--- config.mk ---
export PLATFORM = ihp-sg13g2
export DESIGN_NAME = nmr_scan_scheduler
export DESIGN_NICKNAME = d
export VERILOG_FILES = /design/src/rtl/nmr_sched_pkg.sv /design/src/rtl/nmr_sched_delay_cnt.sv /design/src/rtl/nmr_scan_scheduler.sv
export SDC_FILE = /design/constraint.sdc
export NUM_CORES = 1
export LEC_CHECK = 0
export ABC_AREA = 1
export CAP_MARGIN = 15
export CORE_ASPECT_RATIO = 0.8
export CORE_MARGIN = 22
export CORE_UTILIZATION = 30
export DETAILED_ROUTE_END_ITERATION = 10
export DONT_BUFFER_PORTS = 1
export HOLD_SLACK_MARGIN = 0.02
export SLEW_MARGIN = 10
export SYNTH_ARGS = -nofsm -noshare
export SYNTH_HDL_FRONTEND = slang
export SYNTH_SLANG_ARGS = --single-unit
--- constraint.sdc ---
create_clock -name CLK -period 2.75 [get_ports CLK]
set_clock_uncertainty 0.05 [all_clocks]
set_input_delay 0.4125 -clock CLK [delete_from_list [all_inputs] [get_ports CLK]]
set_output_delay 0.4125 -clock CLK [all_outputs]
set_load 0.005 [all_outputs]
--- src/rtl/nmr_sched_pkg.sv ---
// Shared types and constants for the NMR multi-scan scheduler.
package nmr_sched_pkg;

  typedef enum logic [4:0] {
    ST_IDLE     = 5'b00001,
    ST_LAUNCH   = 5'b00010,
    ST_WAIT_END = 5'b00100,
    ST_REP_WAIT = 5'b01000,
    ST_FINISH   = 5'b10000
  } sched_state_e;

  localparam int unsigned ACK_TIMEOUT_DEF = 15;
  localparam logic        PHASE_CYC_IDLE  = 1'b1;

  // Bits needed to hold values 0..max_val.
  function automatic int unsigned cnt_width(input int unsigned max_val);
    return (max_val < 2) ? 1 : $clog2(max_val + 1);
  endfunction

endpackage

--- src/rtl/nmr_sched_delay_cnt.sv ---
// Loadable saturating down-counter with zero flag; serves both the
// repetition delay and the pulse-program ack timeout.
module nmr_sched_delay_cnt #(
  parameter int unsigned WIDTH = 32
) (
  input  logic             CLK,
  input  logic             RESET,
  input  logic             i_load,
  input  logic             i_en,
  input  logic [WIDTH-1:0] i_load_val,
  output logic             o_zero_c
);

  logic [WIDTH-1:0] r_cnt;

  always_ff @(posedge CLK or posedge RESET) begin
    if (RESET) begin
      r_cnt <= '0;
    end else if (i_load) begin
      r_cnt <= i_load_val;
    end else if (i_en && (r_cnt != '0)) begin
      r_cnt <= r_cnt - WIDTH'(1);
    end
  end

  assign o_zero_c = (r_cnt == '0);

endmodule

--- src/rtl/nmr_scan_scheduler.sv ---
// Multi-scan sequencer driving the pulse-program START/PHASE_CYC inputs:
// back-to-back scans, repetition delay, phase cycling, abort and ack timeout.
module nmr_scan_scheduler
  import nmr_sched_pkg::*;
#(
  parameter int unsigned SCAN_CNT_WIDTH  = 16,
  parameter int unsigned REP_DELAY_WIDTH = 32,
  parameter int unsigned ACK_TIMEOUT     = ACK_TIMEOUT_DEF
) (
  input  logic                       CLK,
  input  logic                       RESET,
  input  logic                       RUN,
  input  logic                       ABORT,
  input  logic [SCAN_CNT_WIDTH-1:0]  NUM_SCANS,
  input  logic [REP_DELAY_WIDTH-1:0] REP_DELAY,
  input  logic                       PHASE_CYC_EN,
  input  logic                       PP_FSMSTAT,
  output logic                       PP_START,
  output logic                       PHASE_CYC,
  output logic                       BUSY,
  output logic                       DONE,
  output logic                       ERR,
  output logic [SCAN_CNT_WIDTH-1:0]  SCAN_IDX
);

  localparam int unsigned       ACK_W    = cnt_width(ACK_TIMEOUT);
  localparam logic [ACK_W-1:0]  ACK_LOAD = ACK_W'(ACK_TIMEOUT - 1);

  sched_state_e                r_state;
  logic                        r_pp_start;
  logic                        r_phase_cyc;
  logic                        r_busy;
  logic                        r_done;
  logic                        r_err;
  logic                        r_abort_pend;
  logic                        r_phase_en;
  logic [SCAN_CNT_WIDTH-1:0]   r_scan_idx;
  logic [SCAN_CNT_WIDTH-1:0]   r_num_scans;
  logic [REP_DELAY_WIDTH-1:0]  r_rep_delay;

  logic                        w_ack_load;
  logic                        w_ack_en;
  logic                        w_ack_zero;
  logic                        w_rep_load;
  logic                        w_rep_en;
  logic                        w_rep_zero;
  logic                        w_last;
  logic [SCAN_CNT_WIDTH-1:0]   w_idx_next;

  // Counter controls must act on the same edge as the state transition.
  always_comb begin
    w_ack_load = 1'b0;
    w_ack_en   = 1'b0;
    w_rep_load = 1'b0;
    w_rep_en   = 1'b0;
    w_idx_next = r_scan_idx + SCAN_CNT_WIDTH'(1);
    w_last     = (w_idx_next == r_num_scans) || r_abort_pend || ABORT;
    case (r_state)
      ST_LAUNCH: begin
        if (!PP_FSMSTAT) begin
          w_ack_load = !r_pp_start;
          w_ack_en   = r_pp_start;
        end
      end
      ST_WAIT_END: w_rep_load = !PP_FSMSTAT && !w_last;
      ST_REP_WAIT: begin
        w_rep_en   = 1'b1;
        w_ack_load = w_rep_zero && !ABORT;
      end
      default: ;
    endcase
  end

  nmr_sched_delay_cnt #(.WIDTH(REP_DELAY_WIDTH)) u_rep_cnt (
    .CLK        (CLK),
    .RESET      (RESET),
    .i_load     (w_rep_load),
    .i_en       (w_rep_en),
    .i_load_val (r_rep_delay),
    .o_zero_c   (w_rep_zero)
  );

  // Loaded as PP_START rises, so it counts the cycles START has been high.
  nmr_sched_delay_cnt #(.WIDTH(ACK_W)) u_ack_cnt (
    .CLK        (CLK),
    .RESET      (RESET),
    .i_load     (w_ack_load),
    .i_en       (w_ack_en),
    .i_load_val (ACK_LOAD),
    .o_zero_c   (w_ack_zero)
  );

  always_ff @(posedge CLK or posedge RESET) begin
    if (RESET) begin
      r_state      <= ST_IDLE;
      r_pp_start   <= 1'b0;
      r_phase_cyc  <= PHASE_CYC_IDLE;
      r_busy       <= 1'b0;
      r_done       <= 1'b0;
      r_err        <= 1'b0;
      r_abort_pend <= 1'b0;
      r_phase_en   <= 1'b0;
      r_scan_idx   <= '0;
      r_num_scans  <= '0;
      r_rep_delay  <= '0;
    end else begin
      case (r_state)
        ST_IDLE: begin
          r_done       <= 1'b0;
          r_abort_pend <= 1'b0;
          if (RUN) begin
            r_num_scans <= NUM_SCANS;
            r_rep_delay <= REP_DELAY;
            r_phase_en  <= PHASE_CYC_EN;
            r_err       <= 1'b0;
            r_scan_idx  <= '0;
            r_phase_cyc <= PHASE_CYC_IDLE;
            r_busy      <= 1'b1;
            r_state     <= (NUM_SCANS == '0) ? ST_FINISH : ST_LAUNCH;
          end else begin
            r_busy <= 1'b0;
          end
        end
        ST_LAUNCH: begin
          if (ABORT) r_abort_pend <= 1'b1;
          if (PP_FSMSTAT) begin
            r_pp_start <= 1'b0;
            r_state    <= ST_WAIT_END;
          end else if (r_pp_start && w_ack_zero) begin
            r_pp_start <= 1'b0;
            r_err      <= 1'b1;
            r_state    <= ST_FINISH;
          end else begin
            r_pp_start <= 1'b1;
          end
        end
        ST_WAIT_END: begin
          if (ABORT) r_abort_pend <= 1'b1;
          if (!PP_FSMSTAT) begin
            r_scan_idx  <= w_idx_next;
            r_phase_cyc <= r_phase_en ? ~w_idx_next[0] : PHASE_CYC_IDLE;
            r_state     <= w_last ? ST_FINISH : ST_REP_WAIT;
          end
        end
        ST_REP_WAIT: begin
          // Raising START on the leaving edge keeps REP_DELAY=0 at a 1-cycle gap.
          if (ABORT) begin
            r_state <= ST_FINISH;
          end else if (w_rep_zero) begin
            r_pp_start <= 1'b1;
            r_state    <= ST_LAUNCH;
          end
        end
        ST_FINISH: begin
          r_done  <= 1'b1;
          r_state <= ST_IDLE;
        end
        default: r_state <= ST_IDLE;
      endcase
    end
  end

  assign PP_START  = r_pp_start;
  assign PHASE_CYC = r_phase_cyc;
  assign BUSY      = r_busy;
  assign DONE      = r_done;
  assign ERR       = r_err;
  assign SCAN_IDX  = r_scan_idx;

endmodule

**Yosys cells after proc, flatten, opt, wreduce, memory -nomap -nowiden**

Index checks and enable logic that the tools add are counted.
W data, S select, Z words.

- Flip-flop bits (word level): 112
- Bits in latches: 0
- RAM bits: 0
- Memory bits (read-only): 0
- Input bits: 54
- Output and inout bits: 21
- Word-level logic and storage cells: 101
- Memories: 0

- Add/subtract/negate cells: 3
- $mul: 0
- Divide/modulo/power cells: 0
- $lt $le $gt $ge: 0
- Eq/ne operators: 15
- Shift operators: 0
- Mux-type cells: 39
- Bitwise logic cells: 1
- Reduce and logical (&&, ||, !) cells: 30

Operators with widths:

| kind | count |
|---|---|
| $mux W32 | 2 |
| $mux W5 | 8 |
| $logic_not A32 Y1 | 1 |
| $mux W16 | 2 |
| $pmux W16 S2 | 1 |
| $reduce_bool A32 Y1 | 1 |
| $sub A32 B1 Y32 const B | 1 |
| $pmux W5 S4 | 1 |
| $mux W1 | 17 |
| $add A16 B1 Y16 const B | 1 |
| $eq A16 B16 Y1 | 1 |
| $logic_not A16 Y1 | 1 |
| $reduce_bool A2 Y1 | 7 |
| $ne A2 B2 Y1 const B | 6 |
| $pmux W1 S2 | 6 |
| $mux W4 | 2 |
| $reduce_and A4 Y1 | 2 |
| $ne A3 B3 Y1 const B | 2 |
| $reduce_and A3 Y1 | 2 |
| $eq A5 B1 Y1 const B | 1 |
| $eq A5 B2 Y1 const B | 1 |
| $eq A5 B3 Y1 const B | 1 |
| $eq A5 B4 Y1 const B | 1 |
| $eq A5 B5 Y1 const B | 1 |
| 10 further kinds | 19 |

**Logic depth before layout (Yosys ltp)**

- Depth after elaboration: 8
- Gate-level depth with buffers: 25
- Mapped depth without buffers: 23

**Modules after synthesis**

From an unflattened synthesis, not the netlist that was laid out.

- Cell total of the unflattened synthesis: 703
- Area, all modules: 10,906.3 um2

Modules (own cells, without submodules):

| module | times used | cells an instance | area an instance (um2) | seq. area each (um2) |
|---|---|---|---|---|
| nmr_scan_scheduler | 1 | 364 | 6,473.7 | 3,723.1 |
| nmr_sched_delay_cnt (u_rep_cnt) | 1 | 301 | 3,955.4 | 1,567.6 |
| nmr_sched_delay_cnt (u_ack_cnt) | 1 | 38 | 477.2 | 196.0 |

**Least setup slack after synthesis**

Ideal clock, no wire load.

- Kind: register to register
- Start: register u_rep_cnt.r_cnt[0]
- End: register u_rep_cnt.r_cnt[19]
- Library setup time: 0.122 ns
- Arrival time: 1.966 ns
- Required time: 2.578 ns
- Path slack: 0.612 ns
- Cell stages (with the launch flop): 25
- Path buffers: 2
- Period minus slack after synthesis: 2.138 ns
- Path through: dfrbpq_1 nor2_2 nand2b_2 nor2_2 nand2_2 nor2_2 nand2_2 nor2_2 nand2_2 nor2_2 nand2_2 nor2_2 nand2_2 nor2_2 nand4_1 nor3_2 nand3_1 nand2_2 buf_8 inv_8 buf_16 nand2_2 nand2_2 o21ai_1 nand2_1

- Longest elaborated chain between the ends: 3
- Elaborated cells between the ends (all ways): 6
- Those cells by class: 1 x add/sub; 2 x mux; 3 x reduce/logical

Ends and longest elaborated chain:

| item | line | RTL |
|---|---|---|
| from (decl) | nmr_sched_delay_cnt.sv:14 | `logic [WIDTH-1:0] r_cnt;` |
| from (signal assigned) | nmr_sched_delay_cnt.sv:20 | `r_cnt <= i_load_val;` |
| from (signal assigned) | nmr_sched_delay_cnt.sv:22 | `r_cnt <= r_cnt - WIDTH'(1);` |
| $sub A32 B1 Y32 / $reduce_bool A32 Y1 (equally long branches) | nmr_sched_delay_cnt.sv:22, nmr_sched_delay_cnt.sv:21 |  |
| $mux W32 / $logic_and A1 B1 Y1 (equally long branches) | nmr_sched_delay_cnt.sv:21 | `end else if (i_en && (r_cnt != '0)) begin` |
| $mux W32 / $reduce_bool A2 Y1 (equally long branches) | n/a |  |

Parallel ways exist; a longest one is shown, timed or not. The select of a mux whose other input is x is not followed.
A chain may end at the register's enable or synchronous reset.

**Final worst setup path**

- Start: register u_rep_cnt.r_cnt[0]
- End: register u_rep_cnt.r_cnt[11]

The elaborated chain is that of the path after synthesis.

==> impl_results.rst <==
.. list-table::
   :header-rows: 1

   * - Metric
     - Value
   * - Status
     - complete, but fails checks
   * - Violated checks
     - max-fanout violations
   * - Vertical die dimension
     - 214.6 um
   * - DR vias/cell
     - 5.996
   * - Fill count
     - 2275
   * - Remaining routing DRC violations
     - 0
   * - Number of antenna violations at the first check in global routing
     - 0
   * - Number of cells produced by synthesis
     - 688
   * - Least-Margin Pin Slew
     - 414.5 ps
   * - Final Cycle Share
     - 92.66%
   * - Boundary Pins
     - 75
   * - Vias in the first global route
     - 4703
   * - Remaining global-route overflow
     - 0
   * - Max Slew Vio Count
     - 0
   * - Category of the worst setup path launch point
     - register
   * - Share of final-layout standard cells stronger than drive strength 1
     - 9.163%
   * - Kind of capture point of the worst setup path
     - register
   * - Total of buffers placed on input and output ports
     - 0
   * - Maximum buffer depth of the clock tree
     - 2
   * - Multi-input combinational cell area
     - 4670 um^2
   * - Post-Layout Cell Count
     - 753
   * - Sequential-to-total area share from yosys stat
     - 50.29%
   * - Data required time of the critical path
     - 2880 ps
   * - Yosys synthesis warning count
     - 1
   * - Post-detailed-route wirelength per cell
     - 27.08 um
   * - Placed wire-length estimate
     - 16.18 mm
   * - Number of rows created at floorplan
     - 44
   * - Cts hold-fix bufs
     - 0
   * - Horizontal die dimension
     - 257.2 um
   * - Highest-count cells in the layout ignoring fill and taps
     - sg13g2_nand2_1, sg13g2_dfrbpq_1, sg13g2_o21ai_1
   * - Most frequent standard cell in the layout excluding fill and tap cells
     - sg13g2_nand2_1
   * - Latest clock arrival within the worst-skew pair
     - 300 ps
   * - Sequential Area
     - 5487 um^2
   * - Worst min-delay path category
     - in -> reg
   * - Area of the core
     - 35450 um^2
   * - Final net count
     - 809
   * - Max Freq
     - 392.4 MHz
   * - Global routing usage summed across all routing layers
     - 5.024%
   * - Placer Congestion
     - 0.4990
   * - CP Class
     - reg -> reg
   * - Min cycle time layout
     - 2548 ps
   * - Overall die area
     - 55190 um^2
   * - Ratio of total power to cell area
     - 500.6 nW/um^2
   * - Number of design-rule violations left by the first detailed-router iteration
     - 197
   * - Initial standard-cell utilization of the core
     - 30.78%
   * - Final Hold Slack
     - 163.6 ps
   * - Total vias in the final route
     - 4515
   * - Placed Cells incl. Taps
     - 724
   * - First-pass GRT wire length
     - 31.15 mm
   * - Tap cells
     - 0
   * - Count of final setup violators
     - 0
   * - Max_slew headroom
     - 83.47%
   * - Root buffer selected by CTS
     - sg13g2_buf_8
   * - Antenna diodes
     - 0
   * - Clock transition time at the flip-flop clock pins of the worst setup and hold paths
     - 30 ps
   * - CTS H-tree lvls
     - 4
   * - Pins over their fanout limit
     - 1
   * - Count of nets left with antenna violations after detail routing
     - 0
   * - Total wirelength of the detailed-routed design
     - 20.39 mm
   * - Avg Synthesized Cell Area
     - 15.86 um^2
   * - Final Hold Violating Endpoints
     - 0
   * - Static Leakage
     - 1.542 uW
   * - Area added between synthesis and finish
     - 9.197%
   * - TritonCTS clock tree
     - built
   * - Pin count of the biggest net entering global routing
     - 17
   * - Total clock buffers created by CTS
     - 17
   * - Data arrival time of the critical path
     - 2680 ps
   * - Max cap viols
     - 0
   * - Synthesized netlist net count
     - 742
   * - Number of sinks driven by the clock tree
     - 112
   * - Worst vdd ir
     - 14.29 mV
   * - Post-synthesis sequential element count
     - 112
   * - Drt pass-1 iters
     - 4
   * - Number of distinct library cells after synthesis
     - 31
   * - Max Fanout on Critical Path
     - 8
   * - Synthesized cell area
     - 10910 um^2
[final timing paths]
check	slack [ps]	endpoint	start	cells after the start
setup reg to reg	200	u_rep_cnt.r_cnt[11]	u_rep_cnt.r_cnt[0]	22
max in group asynchronous	1590	r_rep_delay[2]	RESET	4
hold reg to reg	240	r_abort_pend	r_abort_pend	2
setup / recovery	200	u_rep_cnt.r_cnt[11]	u_rep_cnt.r_cnt[0]	22
min in group asynchronous	400	r_state[4]	RESET	1
hold / removal	160	r_num_scans[11]	NUM_SCANS[11]	2
[cell usage after synthesis]
cell / count / area share, %
sg13g2_nand2_1: 154 / 10
sg13g2_dfrbpq_1: 112 / 50
sg13g2_o21ai_1: 66 / 5.5
sg13g2_inv_1: 64 / 3.2
sg13g2_nand3_1: 57 / 4.7
sg13g2_mux2_1: 36 / 6.0
sg13g2_nor2_1: 29 / 1.9
sg13g2_nand2b_1: 28 / 2.3
sg13g2_nand2_2: 23 / 2.3
sg13g2_xnor2_1: 19 / 2.5
sg13g2_nor3_1: 11 / 0.91
sg13g2_nor2b_1: 10 / 0.83
sg13g2_buf_1: 9 / 0.60
sg13g2_nor2_2: 9 / 0.90
sg13g2_nand4_1: 8 / 0.80
sg13g2_xor2_1: 8 / 1.1
sg13g2_a21oi_1: 7 / 0.58
sg13g2_buf_4: 6 / 0.80
sg13g2_buf_8: 6 / 1.3
sg13g2_nor4_1: 6 / 0.60
sg13g2_a22oi_1: 4 / 0.40
sg13g2_buf_2: 4 / 0.33
sg13g2_nor3_2: 4 / 0.60
sg13g2_a21o_1: 1 / 0.12
sg13g2_a221oi_1: 1 / 0.13
sg13g2_and3_1: 1 / 0.12
sg13g2_buf_16: 1 / 0.42
sg13g2_inv_4: 1 / 0.10
sg13g2_inv_8: 1 / 0.17
sg13g2_nand2b_2: 1 / 0.13
sg13g2_or2_1: 1 / 0.083
[registers in the layout, indices dropped and copies added (netlist names)]
register / cells
BUSY: 1
DONE: 1
ERR: 1
PHASE_CYC: 1
PP_START: 1
SCAN_IDX: 16
r_abort_pend: 1
r_num_scans: 16
r_phase_en: 1
r_rep_delay: 32
r_state: 5
u_ack_cnt.r_cnt: 4
u_rep_cnt.r_cnt: 32
[metal layers]
metal	vias to the layer above	part of all wire, %	global-route usage, %	wire, um
Metal1	2459	-	-	-
Metal2	2021	49	10.96	9929
Metal3	35	51	9.279	10300
Metal4	0	0.77	0	158
Metal5	-	0	0	0
[worst max-delay path: stages, from the launching register on]
cell             delay [ps]
sg13g2_dfrbpq_1         210
sg13g2_nor2_2            90
sg13g2_nand2b_2          80
sg13g2_nor2_2            80
sg13g2_nand2_2           80
sg13g2_nor2_2            80
sg13g2_nand2_2           70
sg13g2_nor2_2            90
sg13g2_nand2_2           70
sg13g2_nor2_2            80
sg13g2_nand2_2           70
sg13g2_nor2_2            80
sg13g2_nand2_2           70
sg13g2_nor2_2           100
sg13g2_nand4_1          170
sg13g2_nor3_2           170
sg13g2_nand3_1          120
sg13g2_buf_4            100
sg13g2_nand2_2          110
sg13g2_buf_1            100
sg13g2_buf_1            150
sg13g2_nand3_1          130
sg13g2_nand2_1           60
[metrics by stage]
| stage | util, % | setup TNS (ps) | worst slack (ps) | total power (uW) | area, um^2 |
|---|---|---|---|---|---|
| finish | 33.61 | 0 | 201.8 | 5963 | 11910 |
| global route | 33.61 | -42.07 | -26.93 | 6256 | 11910 |
| CTS | 33.39 | 0 | 152.5 | 6017 | 11840 |
| detailed placement | 31.21 | -189.7 | -47.13 | 4671 | 11060 |
| global placement | 31.21 | -8.809 | -7.139 | 4656 | 11060 |
| floorplan | - | 0 | 157.7 | 4346 | 10910 |
[area by class of cell]
type                            count  share of cell area [%]
Timing Repair Buffer               74                   5.285
Sequential cell                   112                   46.06
Multi-Input combinational cell    484                   39.20
Clock buffer                       17                   6.290
Inverter                           66                   3.168
[cell families (layout without fill, tap and decap cells)]
group                     count (synthesis)  in the layout  share of synthesized area (%)
buffers and inverters                    92            157                          6.902
muxes                                    36             36                          5.987
AOI/OAI and AO/OA                        79             79                          6.717
and+or+nand+nor                         342            342                          26.51
DFF                                     112            112                          50.29
xor gates and xnor gates                 27             27                          3.592
[where the power goes]
group | switching, uW | internal (uW)
registers | 254 | 3080
clock network | 455 | 871
logic | 606 | 694
total | 1320 | 4650
[what timing repair did]
action | in CTS | in global routing
endpoints found under the setup margin | 11 | 31
resized for setup | 0 | 2
endpoints found under the hold margin | 0 | 0
pin swaps | 1 | 3
setup buffers | 2 | 10
No activity file was read; power rests on OpenSTA's default activity.
